[config.mk]
export PLATFORM = ihp-sg13g2
export DESIGN_NAME = bcd_down_timer
export DESIGN_NICKNAME = d
export VERILOG_FILES = /design/src/rtl/bcd_down_timer.sv
export SDC_FILE = /design/constraint.sdc
export NUM_CORES = 1
export LEC_CHECK = 0
export BUFFER_PORTS_ARGS = -buffer_cell sg13g2_buf_1
export CAP_MARGIN = 20
export CELL_PAD_IN_SITES_DETAIL_PLACEMENT = 0
export CELL_PAD_IN_SITES_GLOBAL_PLACEMENT = 1
export CORE_UTILIZATION = 37
export DETAILED_ROUTE_END_ITERATION = 7
export PLACE_DENSITY = 0.83
export SYNTH_ARGS = -nofsm -noshare
export SYNTH_HDL_FRONTEND = slang
export SYNTH_SLANG_ARGS = --single-unit
[constraint.sdc]
create_clock -name clk -period 1.3 [get_ports clk]
set_clock_uncertainty 0.05 [all_clocks]
set_input_delay 0.26 -clock clk [delete_from_list [all_inputs] [get_ports clk]]
set_output_delay 0.26 -clock clk [all_outputs]
set_load 0.02 [all_outputs]
[src/rtl/bcd_down_timer.sv]
// Four-digit BCD down-counter with IDLE/RUN/PAUSE/EXPIRED control and optional auto-reload.
// All outputs registered: effects of inputs are visible one clock after the sampling edge; no backpressure.
module bcd_down_timer #(
  parameter bit RELOAD = 1'b0
) (
  input  logic        clk,
  input  logic        reset,
  input  logic        tick,
  input  logic        load,
  input  logic [15:0] load_val,
  input  logic        start,
  input  logic        pause,
  input  logic        clear,
  output logic [3:0]  q3,
  output logic [3:0]  q2,
  output logic [3:0]  q1,
  output logic [3:0]  q0,
  output logic        running,
  output logic        expired,
  output logic        expire_pulse,
  output logic        load_err
);

  typedef enum logic [1:0] {
    s_idle    = 2'd0,
    s_run     = 2'd1,
    s_pause   = 2'd2,
    s_expired = 2'd3
  } state_t;

  state_t      state, nstate;
  logic [15:0] count, ncount;
  logic [15:0] reload_reg, nreload;
  logic        nexp_pulse, nload_err;

  function automatic logic [15:0] bcd_dec(input logic [15:0] v);
    logic [15:0] r;
    logic        borrow;
    r      = v;
    borrow = 1'b1;
    for (int i = 0; i < 4; i++) begin
      if (borrow) begin
        if (v[i*4 +: 4] == 4'd0) begin
          r[i*4 +: 4] = 4'd9;
        end else begin
          r[i*4 +: 4] = v[i*4 +: 4] - 4'd1;
          borrow      = 1'b0;
        end
      end
    end
    return r;
  endfunction

  function automatic logic bcd_ok(input logic [15:0] v);
    logic ok;
    ok = 1'b1;
    for (int i = 0; i < 4; i++) begin
      if (v[i*4 +: 4] > 4'd9) ok = 1'b0;
    end
    return ok;
  endfunction

  // Strict priority: only the highest-priority asserted request is acted on each cycle.
  always_comb begin
    nstate     = state;
    ncount     = count;
    nreload    = reload_reg;
    nexp_pulse = 1'b0;
    nload_err  = 1'b0;
    if (clear) begin
      ncount  = 16'h0000;
      nreload = 16'h0000;
      nstate  = s_idle;
    end else if (load) begin
      if (bcd_ok(load_val)) begin
        ncount  = load_val;
        nreload = load_val;
        nstate  = s_idle;
      end else begin
        nload_err = 1'b1;
      end
    end else if (pause) begin
      if (state == s_run) nstate = s_pause;
    end else if (start) begin
      if ((state == s_idle && count != 16'h0000) || state == s_pause) nstate = s_run;
    end else if (tick && state == s_run && count != 16'h0000) begin
      if (count == 16'h0001) begin
        nexp_pulse = 1'b1;
        if (RELOAD && reload_reg != 16'h0000) begin
          ncount = reload_reg;
        end else begin
          ncount = 16'h0000;
          nstate = s_expired;
        end
      end else begin
        ncount = bcd_dec(count);
      end
    end
  end

  always_ff @(posedge clk or negedge reset) begin
    if (!reset) begin
      state        <= s_idle;
      count        <= 16'h0000;
      reload_reg   <= 16'h0000;
      running      <= 1'b0;
      expired      <= 1'b0;
      expire_pulse <= 1'b0;
      load_err     <= 1'b0;
    end else begin
      state        <= nstate;
      count        <= ncount;
      reload_reg   <= nreload;
      running      <= (nstate == s_run);
      expired      <= (nstate == s_expired);
      expire_pulse <= nexp_pulse;
      load_err     <= nload_err;
    end
  end

  assign q3 = count[15:12];
  assign q2 = count[11:8];
  assign q1 = count[7:4];
  assign q0 = count[3:0];

endmodule
[ihp-sg13g2_excerpts/config.mk]
# Excerpt of ihp-sg13g2/config.mk
# A value set with ?= is a default, which the design's own settings replace.
export DONT_USE_CELLS += \
sg13g2_lgcp_1 \
sg13g2_sighold \
sg13g2_slgcp_1 \
sg13g2_dfrbp_2
export CORE_MARGIN ?= 17.5
export PLACE_DENSITY ?= 0.65
export MIN_ROUTING_LAYER    ?= Metal2
export MAX_ROUTING_LAYER    ?= Metal5
[ihp-sg13g2_excerpts/tech.lef]
# Excerpt of ihp-sg13g2/lef/sg13g2_tech.lef
LAYER Metal1
  TYPE ROUTING ;
  DIRECTION HORIZONTAL ;
  PITCH 0.42 ;
  WIDTH 0.16 ;
END Metal1
LAYER Metal2
  TYPE ROUTING ;
  DIRECTION VERTICAL ;
  PITCH 0.48 ;
  WIDTH 0.20 ;
END Metal2
LAYER Metal3
  TYPE ROUTING ;
  DIRECTION HORIZONTAL ;
  PITCH 0.42 ;
  WIDTH 0.20 ;
END Metal3
LAYER Metal4
  TYPE ROUTING ;
  DIRECTION VERTICAL ;
  PITCH 0.48 ;
  WIDTH 0.20 ;
END Metal4
LAYER Metal5
  TYPE ROUTING ;
  DIRECTION HORIZONTAL ;
  PITCH 0.42 ;
  WIDTH 0.20 ;
END Metal5
# Excerpt of ihp-sg13g2/lef/sg13g2_stdcell.lef
SITE CoreSite
  CLASS CORE ;
  SIZE 0.48 BY 3.78 ;
END CoreSite
[ihp-sg13g2_excerpts/setRC.tcl]
# Excerpt of ihp-sg13g2/setRC.tcl
# Resistance in kohm and capacitance in pF, per um of wire. Final timing uses extracted values instead.
set_layer_rc -layer Metal2 -resistance 2.53519E-03 -capacitance 1.69121E-04
set_layer_rc -layer Metal3 -resistance 1.54329E-03 -capacitance 1.82832E-04
set_layer_rc -layer Metal4 -resistance 6.31424E-04 -capacitance 1.66454E-04
set_layer_rc -layer Metal5 -resistance 6.84051E-04 -capacitance 8.57431E-05
set_wire_rc -signal -resistance 2.07259E-03 -capacitance 1.73072E-04
set_wire_rc -clock -resistance 2.48603E-03 -capacitance 1.44812E-04
[ihp-sg13g2_excerpts/cells.lib]
/* Parts of the Liberty data used for synthesis and timing (excerpt, values as in the source). It
   holds, for a selection of cell families, the type with the most instances after synthesis of the
   first run. Some cells of the worst setup path after synthesis of the first run are included.
   Delay tables are given for some arcs of that path, cut to the rows and columns near its slews and
   loads. Of an arc's conditions, only those that set its delay on the path are kept. Other cells,
   attributes and tables are omitted. */
/* ihp-sg13g2/lib/sg13g2_stdcell_typ_1p20V_25C.lib */
library (sg13g2_stdcell_typ_1p20V_25C) {
  delay_model : table_lookup;
  capacitive_load_unit (1,pf);
  leakage_power_unit : "1pW";
  time_unit : "1ns";
  voltage_unit : "1V";
  input_threshold_pct_fall : 50;
  input_threshold_pct_rise : 50;
  nom_temperature : 25;
  nom_voltage : 1.2;
  output_threshold_pct_fall : 50;
  output_threshold_pct_rise : 50;
  slew_lower_threshold_pct_fall : 20;
  slew_lower_threshold_pct_rise : 20;
  slew_upper_threshold_pct_fall : 80;
  slew_upper_threshold_pct_rise : 80;
  operating_conditions (sg13g2_stdcell_typ_1p20V_25C) {
    process : 1;
    temperature : 25;
    voltage : 1.2;
  }
  lu_table_template (TIMING_DELAY_7x7ds1) {
    variable_1 : input_net_transition;
    variable_2 : total_output_net_capacitance;
  }
  cell (sg13g2_a21oi_1) {
    area : 9.072;
    cell_leakage_power : 114.477;
    pin (Y) {
      direction : "output";
      function : "!((A1*A2)+B1)";
    }
    pin (A1) {
      direction : "input";
      capacitance : 0.00301392;
      rise_capacitance : 0.00298592;
      fall_capacitance : 0.00304192;
    }
    pin (A2) {
      direction : "input";
      capacitance : 0.00304949;
      rise_capacitance : 0.00309582;
      fall_capacitance : 0.00300316;
    }
    pin (B1) {
      direction : "input";
      capacitance : 0.00287829;
      rise_capacitance : 0.0029488;
      fall_capacitance : 0.00280779;
    }
  }
  cell (sg13g2_a221oi_1) {
    area : 14.5152;
    pin (Y) {
      direction : "output";
      function : "!((A1*A2)+(B1*B2)+C1)";
      timing () {
        related_pin : "B1";
        timing_sense : negative_unate;
        timing_type : combinational;
        when : "(A1 * !A2 * B2 * !C1)";
        cell_rise (TIMING_DELAY_7x7ds1) {
          index_1 ("0.0186, 0.0966");
          index_2 ("0.001, 0.0234");
          values ( \
            "0.0954356, 0.296232", \
            "0.122105, 0.32595" \
          );
        }
      }
    }
    pin (A1) {
      direction : "input";
      capacitance : 0.00296655;
      rise_capacitance : 0.00294125;
      fall_capacitance : 0.00299185;
    }
    pin (A2) {
      direction : "input";
      capacitance : 0.00300247;
      rise_capacitance : 0.00305076;
      fall_capacitance : 0.00295419;
    }
    pin (B1) {
      direction : "input";
      capacitance : 0.00292453;
      rise_capacitance : 0.00291621;
      fall_capacitance : 0.00293285;
    }
    pin (B2) {
      direction : "input";
      capacitance : 0.00302059;
      rise_capacitance : 0.00308525;
      fall_capacitance : 0.00295594;
    }
    pin (C1) {
      direction : "input";
      capacitance : 0.0028559;
      rise_capacitance : 0.00293337;
      fall_capacitance : 0.00277843;
    }
  }
  cell (sg13g2_and3_2) {
    area : 12.7008;
    pin (X) {
      direction : "output";
      function : "(A*B*C)";
      timing () {
        related_pin : "B";
        timing_sense : positive_unate;
        timing_type : combinational;
        cell_rise (TIMING_DELAY_7x7ds1) {
          index_1 ("0.174, 0.3294");
          index_2 ("0.001, 0.0468");
          values ( \
            "0.179479, 0.270298", \
            "0.220003, 0.314374" \
          );
        }
      }
    }
    pin (A) {
      direction : "input";
      capacitance : 0.00255446;
      rise_capacitance : 0.00255073;
      fall_capacitance : 0.00255819;
    }
    pin (B) {
      direction : "input";
      capacitance : 0.00252396;
      rise_capacitance : 0.00257083;
      fall_capacitance : 0.00247709;
    }
    pin (C) {
      direction : "input";
      capacitance : 0.00252784;
      rise_capacitance : 0.00258596;
      fall_capacitance : 0.00246972;
    }
  }
  cell (sg13g2_dfrbpq_1) {
    area : 48.9888;
    cell_leakage_power : 510.516;
    pin (Q) {
      direction : "output";
      function : "IQ";
      timing () {
        related_pin : "CLK";
        timing_sense : non_unate;
        timing_type : rising_edge;
        cell_fall (TIMING_DELAY_7x7ds1) {
          index_1 ("0.0186, 0.0966");
          index_2 ("0.039, 0.0648, 0.108");
          values ( \
            "0.243731, 0.300859, 0.396453", \
            "0.281603, 0.338701, 0.434144" \
          );
        }
      }
    }
    pin (CLK) {
      direction : "input";
      capacitance : 0.00276968;
      rise_capacitance : 0.00296935;
      fall_capacitance : 0.00253673;
    }
    pin (D) {
      direction : "input";
      capacitance : 0.00141962;
      rise_capacitance : 0.00140953;
      fall_capacitance : 0.00142972;
    }
    pin (RESET_B) {
      direction : "input";
      capacitance : 0.00508666;
      rise_capacitance : 0.00509659;
      fall_capacitance : 0.00507838;
    }
    ff (IQ,IQN) {
      clear : "RESET_B'";
      clocked_on : "CLK";
      next_state : "D";
    }
  }
  cell (sg13g2_nand2_1) {
    area : 7.2576;
    cell_leakage_power : 81.2456;
    pin (Y) {
      direction : "output";
      function : "!(A*B)";
    }
    pin (A) {
      direction : "input";
      capacitance : 0.00288593;
      rise_capacitance : 0.00292764;
      fall_capacitance : 0.00284422;
    }
    pin (B) {
      direction : "input";
      capacitance : 0.00297812;
      rise_capacitance : 0.00309603;
      fall_capacitance : 0.0028602;
    }
  }
  cell (sg13g2_nor2_1) {
    area : 7.2576;
    cell_leakage_power : 82.9235;
    pin (Y) {
      direction : "output";
      function : "!(A+B)";
    }
    pin (A) {
      direction : "input";
      capacitance : 0.00304068;
      rise_capacitance : 0.00301218;
      fall_capacitance : 0.00306918;
    }
    pin (B) {
      direction : "input";
      capacitance : 0.00291906;
      rise_capacitance : 0.00299277;
      fall_capacitance : 0.00284534;
    }
  }
  cell (sg13g2_nor4_2) {
    area : 21.7728;
    pin (Y) {
      direction : "output";
      function : "!(A+B+C+D)";
      timing () {
        related_pin : "A";
        timing_sense : negative_unate;
        timing_type : combinational;
        cell_rise (TIMING_DELAY_7x7ds1) {
          index_1 ("0.0186, 0.0966, 0.174");
          index_2 ("0.001, 0.0468, 0.078");
          values ( \
            "0.111204, 0.386114, 0.570494", \
            "0.13666, 0.41212, 0.597162", \
            "0.153314, 0.431654, 0.616906" \
          );
        }
      }
    }
    pin (A) {
      direction : "input";
      capacitance : 0.00575888;
      rise_capacitance : 0.00569235;
      fall_capacitance : 0.0058254;
    }
    pin (B) {
      direction : "input";
      capacitance : 0.00571716;
      rise_capacitance : 0.00569981;
      fall_capacitance : 0.0057345;
    }
    pin (C) {
      direction : "input";
      capacitance : 0.00567206;
      rise_capacitance : 0.00570015;
      fall_capacitance : 0.00564397;
    }
    pin (D) {
      direction : "input";
      capacitance : 0.00553397;
      rise_capacitance : 0.00571868;
      fall_capacitance : 0.00534926;
    }
  }
  cell (sg13g2_o21ai_1) {
    area : 9.072;
    cell_leakage_power : 126.64;
    pin (Y) {
      direction : "output";
      function : "!((A1+A2)*B1)";
      timing () {
        related_pin : "B1";
        timing_sense : negative_unate;
        timing_type : combinational;
        when : "(!A1 * A2)";
        cell_fall (TIMING_DELAY_7x7ds1) {
          index_1 ("0.0186, 0.0966");
          index_2 ("0.001, 0.0234");
          values ( \
            "0.0305325, 0.125421", \
            "0.0513187, 0.164905" \
          );
        }
      }
    }
    pin (A1) {
      direction : "input";
      capacitance : 0.00337155;
      rise_capacitance : 0.00346418;
      fall_capacitance : 0.00327892;
    }
    pin (A2) {
      direction : "input";
      capacitance : 0.0033406;
      rise_capacitance : 0.00352754;
      fall_capacitance : 0.00315366;
    }
    pin (B1) {
      direction : "input";
      capacitance : 0.00320963;
      rise_capacitance : 0.00329962;
      fall_capacitance : 0.00311964;
    }
  }
  cell (sg13g2_xnor2_1) {
    area : 14.5152;
    pin (Y) {
      direction : "output";
      function : "!(A^B)";
      timing () {
        related_pin : "B";
        timing_sense : non_unate;
        timing_type : combinational;
        cell_fall (TIMING_DELAY_7x7ds1) {
          index_1 ("0.0186, 0.0966, 0.174");
          index_2 ("0.001, 0.0234");
          values ( \
            "0.0417193, 0.137047", \
            "0.0675306, 0.173567", \
            "0.0833229, 0.204682" \
          );
        }
      }
    }
    pin (A) {
      direction : "input";
      capacitance : 0.00562179;
      rise_capacitance : 0.00565498;
      fall_capacitance : 0.0055886;
    }
    pin (B) {
      direction : "input";
      capacitance : 0.00508831;
      rise_capacitance : 0.00510961;
      fall_capacitance : 0.00506701;
    }
  }
}
Word-level counts from Yosys, hierarchy flattened. Index checks and enable logic that the tools add are counted.

ROM bits: 0. Bits in latches: 0. Bits in registers: 22. Memories: 0. RAM bits: 0. Logic and storage cells: 104. Input port bits: 23.

Reductions and logical operators: 18. $add $sub $neg: 4. Divide/modulo/power cells: 0. Multipliers: 0. Multiplexer cells: 61. $lt $le $gt $ge: 4. Bitwise operators: 0. Equal/unequal tests: 8. Shift operators: 0.

Operator list (number): 2-to-1 mux 16 bit (7); 2-to-1 mux 1 bit (38); 2-to-1 mux 4 bit (7); 2-to-1 mux 2 bit (9); == test 16 x 1 -> 1 bit, second input constant (1); > comparator 4 bit, second input constant (4); zero test 4 bit (4); nonzero test 16 bit (1); subtractor 4 x 1 -> 4 bit, second input constant (4); AND reduction 5 bit (3); nonzero test 4 bit (3); inequality test 3 x 2 -> 1 bit, second input constant (2); == test 2 x 1 -> 1 bit, second input constant (2); == test 2 bit, second input constant (2); AND reduction 4 bit (1); logical AND 1 bit (3); inequality test 3 x 1 -> 1 bit, second input constant (1); nonzero test 3 bit (1); zero test 2 bit (1); logical OR 1 bit (1).

Depth between registers and ports, before layout. Gate-level depths: netlist of the first run.

Depth in word-level cells: 29. Gate-level depth with buffers: 7. Mapped depth without buffers: 7.

Worst setup path before layout of the first run. OpenSTA, ideal clock, no wires.

Kind: flip-flop to flip-flop. From: register count[4]. To: register count[5]. Required time: 1.128 ns. Period minus slack after synthesis: 1.423 ns. Setup time: 0.122 ns. Arrival time: 1.250 ns. Stages on the path, launching flop included: 7. Path buffers: 0. Slack: -0.123 ns. Cell sequence: dfrbpq_1 nor4_2 and3_2 xnor2_1 a221oi_1 or3_1 o21ai_1.

Longest elaborated chain between the ends: 9. Elaborated cells on any way between the ends: 16. Those cells by class: add/sub: 1; eq/ne: 1; mux: 8; reduce/logical: 6.

RTL lines: start: declaration (line 32) `logic [15:0] count, ncount;`; start signal: assignment (line 112) `count <= ncount;`; subtractor 4 x 1 -> 4 bit or zero test 4 bit (tied branches) (line 46, 43); 2-to-1 mux 4 bit (line 43) `if (v[i*4 +: 4] == 4'd0) begin`; 2-to-1 mux 4 bit (line 42) `if (borrow) begin`; 2-to-1 mux 16 bit (line 87) `if (count == 16'h0001) begin`; 2-to-1 mux 16 bit (line 86) `end else if (tick && state == s_run && count != 16'h0000) begin`; 2-to-1 mux 16 bit (line 84) `end else if (start) begin`; 2-to-1 mux 16 bit (line 82) `end else if (pause) begin`; 2-to-1 mux 16 bit (line 74) `end else if (load) begin`; 2-to-1 mux 16 bit (line 70) `if (clear) begin`.

Parallel ways exist; a longest one is shown, timed or not. The select of a mux whose other input is x is not followed. A chain may end at the register's enable or synchronous reset.

Worst setup path in the final report of the first run.
From: register count[1]. To: register expired.

Longest elaborated chain between the ends: 9. Elaborated cells on any way between the ends: 13. Those cells by class: eq/ne: 2; mux: 7; reduce/logical: 4.

RTL lines: nonzero test 16 bit (line 85, 86); logical AND 1 bit (line 85) `if ((state == s_idle && count != 16'h0000) || state == s_pause) nstate = s_run;`; logical OR 1 bit (line 85); 2-to-1 mux 2 bit (line 85); 2-to-1 mux 2 bit (*) (line 84); 2-to-1 mux 2 bit (*) (line 82); 2-to-1 mux 2 bit (*) (line 74); 2-to-1 mux 2 bit (*) (line 70); named net nstate[1] (line 31) `state_t state, nstate;`; == test 2 bit (*) (line 115) `expired <= (nstate == s_expired);`; end signal: assignment (line 115); end: declaration (line 19) `output logic expired,`.

Mark *: on every way through the listed nets, which the timed path passes. The rest lies on a longest branch.

Cells and area after synthesis of the first run, for the excerpt's cell types.
Cells by type: dfrbpq_1 (number 22, total area 1077.8 sq um); o21ai_1 (number 21, total area 190.5 sq um); a21oi_1 (number 14, total area 127.0 sq um); nor2_1 (number 13, total area 94.3 sq um); nand2_1 (number 10, total area 72.6 sq um); nor4_2 (number 3, total area 65.3 sq um); xnor2_1 (number 3, total area 43.5 sq um); a221oi_1 (number 2, total area 29.0 sq um); and3_2 (number 1, total area 12.7 sq um); other types (23) (number 87, total area 937.8 sq um); all cells (number 176, total area 2650.6 sq um).

Worst setup path after synthesis of the first run, arc by arc. OpenSTA, ideal clock, no wires.

Kind: flip-flop to flip-flop. Launch clock arrival: 0.0000 ns.

Arcs: dfrbpq_1 (arc CLK -> Q, transitions rise -> fall, input transition 0.0000 ns, output load 0.0408 pF, arc delay 0.2388 ns, output arrival 0.2388 ns); nor4_2 (arc A -> Y, transitions fall -> rise, input transition 0.1305 ns, output load 0.0205 pF, arc delay 0.2619 ns, output arrival 0.5007 ns); and3_2 (arc B -> X, transitions rise -> rise, input transition 0.2349 ns, output load 0.0170 pF, arc delay 0.2275 ns, output arrival 0.7282 ns); xnor2_1 (arc B -> Y, transitions rise -> fall, input transition 0.0651 ns, output load 0.0088 pF, arc delay 0.0923 ns, output arrival 0.8205 ns); a221oi_1 (arc B1 -> Y, transitions fall -> rise, input transition 0.0847 ns, output load 0.0146 pF, arc delay 0.2417 ns, output arrival 1.0622 ns); or3_1 (arc B -> X, transitions rise -> rise, input transition 0.2490 ns, output load 0.0033 pF, arc delay 0.1517 ns, output arrival 1.2139 ns); o21ai_1 (arc B1 -> Y, transitions rise -> fall, input transition 0.0329 ns, output load 0.0014 pF, arc delay 0.0362 ns, output arrival 1.2502 ns).

Arrival time: 1.2502 ns. Required time: 1.1276 ns. Slack: -0.1225 ns.

==> results of run 1 <==
## what timing repair did
item | 4_1_cts | 5_1_grt
gates resized for setup | 1 | 10
pin swaps | 4 | 18
setup endpoints to repair | 8 | 16
setup buffers | 3 | 21
## cells by family after synthesis
group / Yosys count / share of synthesized area, %
xor gates and xnor gates: 4 / 2.19
DFF: 22 / 40.7
muxes: 5 / 3.42
buffers and inverters: 12 / 3.63
AOI/OAI and AO/OA: 52 / 19.9
and+or+nand+nor: 81 / 30.2
## final timing paths
check	to
worst max-delay path	expired$_DFF_PN0_
worst min register to register	count[14]$_DFFE_PN0P_
max in group asynchronous	count[14]$_DFFE_PN0P_
worst max register to register	expired$_DFF_PN0_
min in group asynchronous	count[1]$_DFFE_PN0P_
worst min-delay path	count[4]$_DFFE_PN0P_
## final cells by class
| type | instances | area (um2) | area share (%) |
|---|---|---|---|
| flip-flops and latches | 22 | 1100 | 30.0 |
| inverters | 7 | 38.1 | 1.04 |
| repair buffers | 123 | 922 | 25.2 |
| clock inverters | 2 | 10.9 | 0.298 |
| clock buffers | 6 | 79.8 | 2.18 |
| multi-input cells | 142 | 1510 | 41.3 |
## cells in the mapped netlist, drive strengths merged
cell type | n | area, um2
nand3 | 3 | 27.2
nand2 | 11 | 83.5
buf | 5 | 58.1
nor2 | 13 | 94.3
a21o | 8 | 102
nand2b | 1 | 9.07
a221oi | 2 | 29.0
and4 | 1 | 14.5
o21ai | 21 | 191
or3 | 4 | 50.8
nand3b | 3 | 38.1
nor4 | 8 | 120
and2 | 7 | 63.5
xor2 | 1 | 14.5
nor3 | 12 | 116
inv | 7 | 38.1
or2 | 6 | 58.1
nor2b | 6 | 58.1
nand4 | 5 | 54.4
dfrbpq | 22 | 1080
a22oi | 6 | 65.1
mux2 | 5 | 90.7
and3 | 1 | 12.7
a21oi | 15 | 142
xnor2 | 3 | 43.5
## per-stage QoR
step           utilization [%]  total power, mW  setup WS, ns  hold slack (ns)  setup TNS [ns]
2_1_floorplan                -             1.35       -0.0865            0.266          -0.222
3_3_place_gp              48.1             1.54       -0.0307            0.271         -0.0688
3_5_place_dp              48.1             1.55       -0.0495            0.275          -0.343
4_1_cts                   49.7             1.87       0.00957            0.215               0
5_1_grt                   52.4             2.01       -0.0771            0.221          -0.758
6_report                  52.4             1.92       -0.0189            0.232         -0.0189
## layer usage
metal,vias to the layer above,part of all wire (%),wire length [um]
Metal5,-,0,0
Metal4,0,2.9,195
Metal3,44,43,2930
Metal2,769,54,3650
Metal1,909,-,-
## tightest hold or removal path, stage by stage
cell,delay [ns]
buf_1,0.05
a221oi_1,0.08
a21oi_2,0.03
## sequential cells by signal, indices dropped and copies added (netlist names)
signal        count
count            16
expire_pulse      1
expired           1
load_err          1
running           1
state             2
## power groups by stage
stage	logic, mW	clock network, mW	registers, mW
floorplan	0.229	0	1.12
global placement	0.486	0	1.06
detailed placement	0.486	0	1.06
CTS	0.495	0.331	1.05
global route	0.612	0.355	1.05
finish	0.558	0.321	1.04
## cells in the final DEF, fill, tap and decap left out, types with 5 or more instances in the layout
cell / count
nand4_1: 5
dfrbpq_1: 11
a22oi_1: 6
nor2_1: 11
buf_2: 16
nor2b_1: 5
buf_4: 5
a21oi_1: 13
inv_1: 9
buf_1: 108
a21o_1: 8
mux2_1: 5
dfrbpq_2: 11
o21ai_1: 21
and2_1: 6
nor3_1: 10
nand2_1: 10
==> flow_summary.json, run 1 <==
{
  "hold_depth": 3,
  "hold_start": "load_val[4]",
  "grt_first_pass_wirelength_mm": 10.0,
  "portBuffers": 42,
  "place_congestion": 0.500,
  "violations": "setup timing",
  "required_ns": 1.31,
  "path_class": "flip-flop to flip-flop",
  "critPathCaptureType": "flip-flop",
  "nNetsFinal": 324,
  "grt_overflow": 0,
  "crit_cells": 8,
  "p_comb_share_pct": 29.1,
  "rows": 22,
  "use_metal3_pct": 9.78,
  "nWellTaps": 0,
  "synthCells": 176,
  "hpwl_mm": 5.10,
  "start_util_pct": 37.9,
  "dieHeight_um": 120,
  "irDropWorstVdd_uv": 4450,
  "core_um2": 6990,
  "area_growth_pct": 38.0,
  "seq_area_frac_synth_pct": 40.7,
  "switching_share_pct": 26.4,
  "cap_viol_max_count": 0,
  "die_area_um2": 14300,
  "ctsHoldBuffers": 0,
  "worst-path-buf-inv": 2,
  "cts_buffers": 5,
  "worst_hold_path_type": "primary input to flip-flop",
  "setup_violations": 1,
  "dpl-instance-area_um2": 3360,
  "grt_max_degree": 9,
  "cts_tree": "built",
  "wl_mm": 6.78,
  "antenna_left": 0,
  "crit_slowest_cell": "dfrbpq_2",
  "ys.warnings.count": 1,
  "place_inst": 270,
  "clkPwrFrac_pct": 16.7,
  "grtUsagemetal2_pct": 15.9,
  "first_global_vias": 1688,
  "io_pins": 43,
  "vias": 1722,
  "first_pass_iters": 4,
  "path_max_fanout": 5,
  "fin_crit_ns": 1.32,
  "track_usage_pct": 6.24,
  "cp_cell_sequence": "or3_1 -> buf_1 -> buf_1 -> nor3_1 -> nand4_1 -> o21ai_1 -> a21o_1 -> nor2b_1",
  "initialDrtViolationCount": 70,
  "pwr-share-seq_pct": 54.2,
  "ys_seq_elements": 22,
  "drc": 0,
  "p_int_mw": 1.41,
  "cts_num_sinks": 22,
  "clk_pin_slew_ns": 0.05,
  "worst_pin_slew_ns": 0.221,
  "startpoint": "count[1]$_DFFE_PN0P_",
  "gr-max-usage-layer": "Metal2",
  "status": "finished with violations",
  "viasPerCell": 5.70,
  "p_leak_nw": 213,
  "clockBufferDepth": 2,
  "cp_data_arrival_time_ns": 1.33,
  "instances_no_fill": 302,
  "max_clock_freq_ghz": 0.758,
  "htree_levels": 2,
  "avgSynthCellArea_um2": 15.1,
  "cts_root_buf": "buf_4",
  "setup_ws_ns": -0.0189,
  "antenna_found_initial": 0,
  "maxSlewHeadroom_pct": 91.2,
  "worstSetupStartpointType": "flip-flop",
  "reg2reg_from": "count[1]$_DFFE_PN0P_",
  "drive_gt1_share_pct": 15.9,
  "max_stage_delay_ns": 0.20,
  "globalRoutemetal4Util_pct": 0,
  "final_max_slew_viol_count": 0,
  "nFillCells": 474,
  "path_common_cell": "buf_1",
  "diodes": 0,
  "hold_viol": 0,
  "crit_family": "simple AND/OR/NAND/NOR gates",
  "rsz0062_at_grt": "true",
  "syn_nets": 199,
  "final_cell_area_um2": 3660,
  "fin_crit_sh_pct": 101,
  "p_sw_mw": 0.507,
  "synth_cell_types": 32,
  "die_w_um": 120,
  "rrSetupSlack_ns": -0.02,
  "syn_area_um2": 2650,
  "wl_per_cell_um": 22.4,
  "drv_fanout": 0,
  "pwr_density_cell_nw_per_um2": 525,
  "rr_worst_depth": 8,
  "clk_latency_ns": 0.20
}
Note: power is estimated with default switching activity, not from simulation.
==> inputs of run 2 (changes only) <==
ABC_AREA = 1   (was not set)
CORE_UTILIZATION = 38   (was 37)
clock period = 1.58 ns   (was 1.3 ns; I/O delays follow)
==> run 2 against run 1 <==
Net effect:
- the flow now finishes without violations
- cell count shrank 12%
- sequential power shrank 9.9%
- via count shrank 14%
- combinational power shrank 14%
- area after synthesis shrank 0.14%
- core utilization shrank 5.3 points
- flip-flop and latch count is the same
- worst setup slack gained 0.19 ns
- synthesized cell count grew 17%
- register-to-register slack gained 0.19 ns
- power shrank 13%
- global-route usage shrank 0.42 points
- critical endpoint is now running$_DFF_PN0_
- highest routed layer unchanged
==> flow_summary.json, run 2 <==
{
  "largest_reg_flops": 16,
  "setup_tns_ns": 0,
  "reg2reg_from": "count[8]$_DFFE_PN0P_",
  "crit_cells": 11,
  "grt_first_pass_wirelength_mm": 9.24,
  "setup_violations": 0,
  "grt_overflow": 0,
  "syn_area_um2": 2650,
  "clk_pin_slew_ns": 0.04,
  "worstSetupEndpoint": "running$_DFF_PN0_",
  "path_common_cell": "nand2_1",
  "synthDominantCellAreaShare_pct": 40.7,
  "area_growth_pct": 17.2,
  "die_w_um": 118,
  "irDropWorstVdd_uv": 5310,
  "nWellTaps": 0,
  "grt_max_degree": 9,
  "io_pins": 43,
  "clk_latency_ns": 0.19,
  "path_max_fanout": 8,
  "synth_cell_types": 20,
  "drive_gt1_share_pct": 6.79,
  "initialDrtViolationCount": 104,
  "synthCells": 206,
  "regMostFlops": "count",
  "max_clock_freq_ghz": 0.709,
  "worstSetupStartpointType": "flip-flop",
  "wl_per_cell_um": 21.2,
  "viasPerCell": 5.62,
  "ys_top_cells_by_area": "dfrbpq_1 41%, nand2_1 14%, nand3_1 6.5%, o21ai_1 5.8%, inv_1 5.8%",
  "final_core_util_pct": 47.1,
  "ys.warnings.count": 1,
  "cp_cell_sequence": "nor2_2 -> nand3_1 -> nor2_2 -> nand2_2 -> buf_1 -> a21oi_1 -> nand2_1 -> nand2_1 -> nand2_1 -> nand2_1 -> nor2_1",
  "nNetsFinal": 288,
  "synth_top_area_cell": "dfrbpq_1",
  "fin_crit_ns": 1.41,
  "first_pass_iters": 4,
  "wl_mm": 5.63,
  "status": "finished clean",
  "cts_root_buf": "buf_4",
  "synth.most_common_cell": "nand2_1",
  "ctsHoldBuffers": 0,
  "cap_viol_max_count": 0,
  "cts_num_sinks": 22,
  "critPathCaptureType": "flip-flop",
  "reg_top3": "count (16), state (2)",
  "startpoint": "count[8]$_DFFE_PN0P_",
  "antenna_found_initial": 0,
  "yosys-top-cells-count": "50 x nand2_1, 28 x inv_1, 22 x dfrbpq_1, 19 x nand3_1, 17 x o21ai_1",
  "avgSynthCellArea_um2": 12.9,
  "most-common-layout-cells": "55 x buf_1, 50 x nand2_1, 30 x inv_1, 22 x dfrbpq_1, 19 x nand3_1",
  "path_class": "flip-flop to flip-flop",
  "drv_fanout": 0,
  "place_congestion": 0.504,
  "rrSetupSlack_ns": 0.17,
  "vias": 1489,
  "cts_tree": "built",
  "power_mw": 1.67,
  "maxSlewHeadroom_pct": 89.9,
  "worst_pin_slew_ns": 0.252,
  "syn_nets": 229,
  "hold_viol": 0,
  "core_um2": 6590,
  "required_ns": 1.60,
  "crit_slowest_cell": "dfrbpq_1",
  "ys_seq_elements": 22,
  "worst-path-buf-inv": 1,
  "final_max_slew_viol_count": 0,
  "hpwl_mm": 4.60,
  "pwr_density_cell_nw_per_um2": 538,
  "htree_levels": 2,
  "die_area_um2": 14000,
  "first_global_vias": 1554,
  "antenna_left": 0,
  "worst_hold_path_type": "flip-flop to flip-flop",
  "crit_family": "simple AND/OR/NAND/NOR gates",
  "diodes": 0,
  "layout_commonest_cell": "buf_1",
  "rows": 21,
  "fin_crit_sh_pct": 89.3,
  "seq_area_frac_synth_pct": 40.7,
  "track_usage_pct": 5.82,
  "rr_endpoint": "running$_DFF_PN0_",
  "cp_data_arrival_time_ns": 1.43,
  "dieHeight_um": 118,
  "max_stage_delay_ns": 0.22,
  "drc": 0,
  "hold_start": "count[10]$_DFFE_PN0P_",
  "p_leak_nw": 224,
  "start_util_pct": 40.2,
  "cts_buffers": 5,
  "rr_worst_depth": 11,
  "portBuffers": 42,
  "clockBufferDepth": 2,
  "ys_dominant_reg_cell": "dfrbpq_1"
}
[run 2: cell types whose count changed after synthesis, moves of 6 or more]
cell	delta
a21o_1	-8
nand2_1	+40
nand4_1	+8
nand3_1	+16
a21oi_1	-6
inv_1	+21
nor3_1	-9
and2_1	-7
[run 2: final cells by class]
type,count,area (um2)
Fill cell,434,3490
Timing Repair Buffer,57,423
Sequential cell,22,1080
Multi-Input combinational cell,151,1370
Clock buffer,5,72.6
Clock inverter,2,10.9
Inverter,28,152
[run 2: worst min path at each step]
stage,end,cells past startpoint
finish,count[10]$_DFFE_PN0P_,2
CTS,count[10]$_DFFE_PN0P_,2
global placement,count[11]$_DFFE_PN0P_,2
floorplan,count[10]$_DFFE_PN0P_,2
detailed placement,count[10]$_DFFE_PN0P_,2
global route,count[10]$_DFFE_PN0P_,2
[run 2: where the power goes]
part           total (mW)  switching [mW]  internal, mW
combinational       0.481           0.299         0.182
sequential          0.937          0.0596         0.878
clock               0.249           0.128         0.121
[run 2: cell families after synthesis]
family | synth area share (%)
buffers and inverters | 7.68
xor gates and xnor gates | 4.39
and+or+nand+nor | 35.9
DFF | 40.7
AOI/OAI and AO/OA | 11.3
[run 2: tightest hold or removal path: stages (launching register included)]
cell and delay [ns]:
dfrbpq_1 0.19, nand2_1 0.04, nand2_1 0.04
[run 2: layer usage]
metal | global-route usage (%) | wire (um) | vias to the layer above
Metal5 | 0 | 0 | -
Metal4 | 0 | 51 | 0
Metal3 | 9.22 | 2590 | 8
Metal2 | 14.7 | 2980 | 671
Metal1 | - | - | 810
[run 2: repair_timing]
item / 4_1_cts / 5_1_grt
endpoints found under the setup margin: 0 / 11
setup buffers: 0 / 3
gates resized for setup: 0 / 0
hold endpoints to repair: 0 / 0
[run 2: per-stage QoR]
| step | worst slack [ns] | cells | area (um2) | hold slack [ns] |
|---|---|---|---|---|
| 5_1_grt | -0.000589 | 265 | 3100 | 0.275 |
| 6_report | 0.169 | 265 | 3100 | 0.248 |
| 3_5_place_dp | 0.146 | 255 | 2990 | 0.241 |
| 2_1_floorplan | 0.329 | 206 | 2650 | 0.288 |
| 3_3_place_gp | 0.131 | 255 | 2990 | 0.237 |
| 4_1_cts | 0.125 | 262 | 3070 | 0.255 |
==> inputs of run 3 (changes only) <==
RECOVER_POWER = 100   (was not set)
==> run 3 against run 2 <==
Net effect:
- global-route usage unchanged
- final area down 0.12%
- non-clock buffer count unchanged
- critical path depth unchanged
- die area unchanged
- register-to-register slack about the same
- critical path type unchanged
==> flow_summary.json, run 3 (synthesis gave the netlist of run 2 again) <==
{
  "htree_levels": 2,
  "final_core_util_pct": 47.0,
  "max_clock_freq_ghz": 0.709,
  "cts_root_buf": "buf_4",
  "wl_metal3_mm": 2.59,
  "path_common_cell": "nand2_1",
  "path_class": "flip-flop to flip-flop",
  "metal4_wirelength_um": 51,
  "clk_latency_ns": 0.19,
  "dieHeight_um": 118,
  "required_ns": 1.60,
  "start_util_pct": 40.2,
  "cp_cell_sequence": "nor2_2 -> nand3_1 -> nor2_2 -> nand2_2 -> buf_1 -> a21oi_1 -> nand2_1 -> nand2_1 -> nand2_1 -> nand2_1 -> nor2_1",
  "nFillCells": 435,
  "viasPerCell": 5.62,
  "hold_depth": 2,
  "fin_crit_ns": 1.41,
  "portBuffers": 42,
  "p_int_mw": 1.18,
  "cts_num_sinks": 22,
  "cp_data_arrival_time_ns": 1.43,
  "crit_slowest_cell": "dfrbpq_1",
  "track_usage_pct": 5.82,
  "vias": 1489,
  "nNetsFinal": 288,
  "pwr-share-seq_pct": 56.2,
  "clkPwrFrac_pct": 14.9,
  "hpwl_mm": 4.60,
  "cap_viol_max_count": 0,
  "die_area_um2": 14000,
  "grt_first_pass_wirelength_mm": 9.24,
  "cts_buffers": 5,
  "largest_reg_flops": 16,
  "hold_path_end": "count[10]$_DFFE_PN0P_",
  "most-common-layout-cells": "55 x buf_1, 51 x nand2_1, 30 x inv_1, 22 x dfrbpq_1, 19 x nand3_1",
  "irDropWorstVdd_uv": 5300,
  "clockBufferDepth": 2,
  "critPathCaptureType": "flip-flop",
  "cts_tree": "built",
  "switching_share_pct": 29.2,
  "area_growth_pct": 17.1,
  "cts_resized": 0,
  "nWellTaps": 0,
  "wl_per_cell_um": 21.2,
  "rr_worst_depth": 11,
  "rr_endpoint": "running$_DFF_PN0_",
  "p_sw_mw": 0.487,
  "reg_top3": "count (16), state (2)",
  "status": "finished clean",
  "io_pins": 43,
  "hold_start": "count[10]$_DFFE_PN0P_",
  "wl_mm": 5.63,
  "grt_max_degree": 9,
  "clk_pin_slew_ns": 0.04,
  "rrSetupSlack_ns": 0.17,
  "drv_fanout": 0,
  "antenna_left": 0,
  "initialDrtViolationCount": 104,
  "maxSlewHeadroom_pct": 89.9,
  "p_comb_share_pct": 28.8,
  "dpl-instance-area_um2": 2990,
  "hold_viol": 0,
  "max_stage_delay_ns": 0.22,
  "first_pass_iters": 4,
  "final_max_slew_viol_count": 0,
  "worst_pin_slew_ns": 0.252,
  "place_congestion": 0.504,
  "reg2reg_from": "count[8]$_DFFE_PN0P_",
  "final_cell_area_um2": 3100,
  "pwr_density_cell_nw_per_um2": 538,
  "setup_violations": 0,
  "layout_commonest_cell": "buf_1",
  "worst_hold_path_type": "flip-flop to flip-flop",
  "drive_gt1_share_pct": 6.42,
  "grt_overflow": 0,
  "diodes": 0,
  "hold_ws_ns": 0.248,
  "first_global_vias": 1554,
  "p_leak_nw": 224,
  "worstSetupStartpointType": "flip-flop",
  "path_max_fanout": 8,
  "setup_tns_ns": 0,
  "core_um2": 6590,
  "wl_metal2_mm": 2.98,
  "regMostFlops": "count",
  "rows": 21,
  "setup_ws_ns": 0.170,
  "drc": 0,
  "post-place-ws_ns": 0.146,
  "die_w_um": 118,
  "antenna_found_initial": 0,
  "fin_crit_sh_pct": 89.2
}
run 3: cell types whose count changed in the layout (fill, tap and decap cells not counted):
| cell | before | now |
|---|---|---|
| nand2_1 | 50 | 51 |
| nand2_2 | 4 | 3 |
run 3: worst max path at each step:
stage / start / to / depth (start not counted)
2_1_floorplan: count[8]$_DFFE_PN0P_ / count[8]$_DFFE_PN0P_ / 9
3_3_place_gp: count[8]$_DFFE_PN0P_ / count[12]$_DFFE_PN0P_ / 8
3_5_place_dp: count[8]$_DFFE_PN0P_ / running$_DFF_PN0_ / 11
4_1_cts: count[8]$_DFFE_PN0P_ / running$_DFF_PN0_ / 11
5_1_grt: count[8]$_DFFE_PN0P_ / running$_DFF_PN0_ / 11
6_report: count[8]$_DFFE_PN0P_ / running$_DFF_PN0_ / 11
run 3: cell type report:
class / instances / area [um2] / area share (%)
timing repair buffer: 57 / 423 / 13.6
multi-input combinational: 151 / 1360 / 44.0
inverter: 28 / 152 / 4.92
sequential: 22 / 1080 / 34.8
clock inverter: 2 / 10.9 / 0.351
clock buffer: 5 / 72.6 / 2.34
run 3: layer usage:
| layer | share of wire (%) | up-vias | GRT usage [%] |
|---|---|---|---|
| Metal5 | 0 | - | 0 |
| Metal4 | 0.91 | 0 | 0 |
| Metal3 | 46 | 8 | 9.22 |
| Metal2 | 53 | 671 | 14.7 |
| Metal1 | - | 810 | - |
run 3: repair_timing:
| item | 4_1_cts | 5_1_grt |
|---|---|---|
| setup buffers | 0 | 3 |
| setup endpoints to repair | 0 | 11 |
| hold buffers | 0 | 0 |
run 3: per-stage QoR:
| stage | cells | power [mW] |
|---|---|---|
| 2_1_floorplan | 206 | 1.26 |
| 3_3_place_gp | 255 | 1.41 |
| 3_5_place_dp | 255 | 1.41 |
| 4_1_cts | 262 | 1.66 |
| 5_1_grt | 265 | 1.76 |
| 6_report | 265 | 1.67 |
run 3: power by group through the flow:
| stage | Combinational [mW] | Sequential [mW] | Clock, mW |
|---|---|---|---|
| floorplan | 0.273 | 0.989 | 0 |
| global placement | 0.465 | 0.947 | 0 |
| detailed placement | 0.464 | 0.948 | 0 |
| CTS | 0.468 | 0.939 | 0.258 |
| global route | 0.538 | 0.950 | 0.276 |
| finish | 0.481 | 0.937 | 0.249 |
run 3: worst max-delay path: cells and delay by family, from the launching register on:
| kind | cells | cell delay, ns |
|---|---|---|
| buf+inv | 1 | 0.14 |
| flops | 1 | 0.22 |
| simple gates | 9 | 0.81 |
| compound gates | 1 | 0.08 |
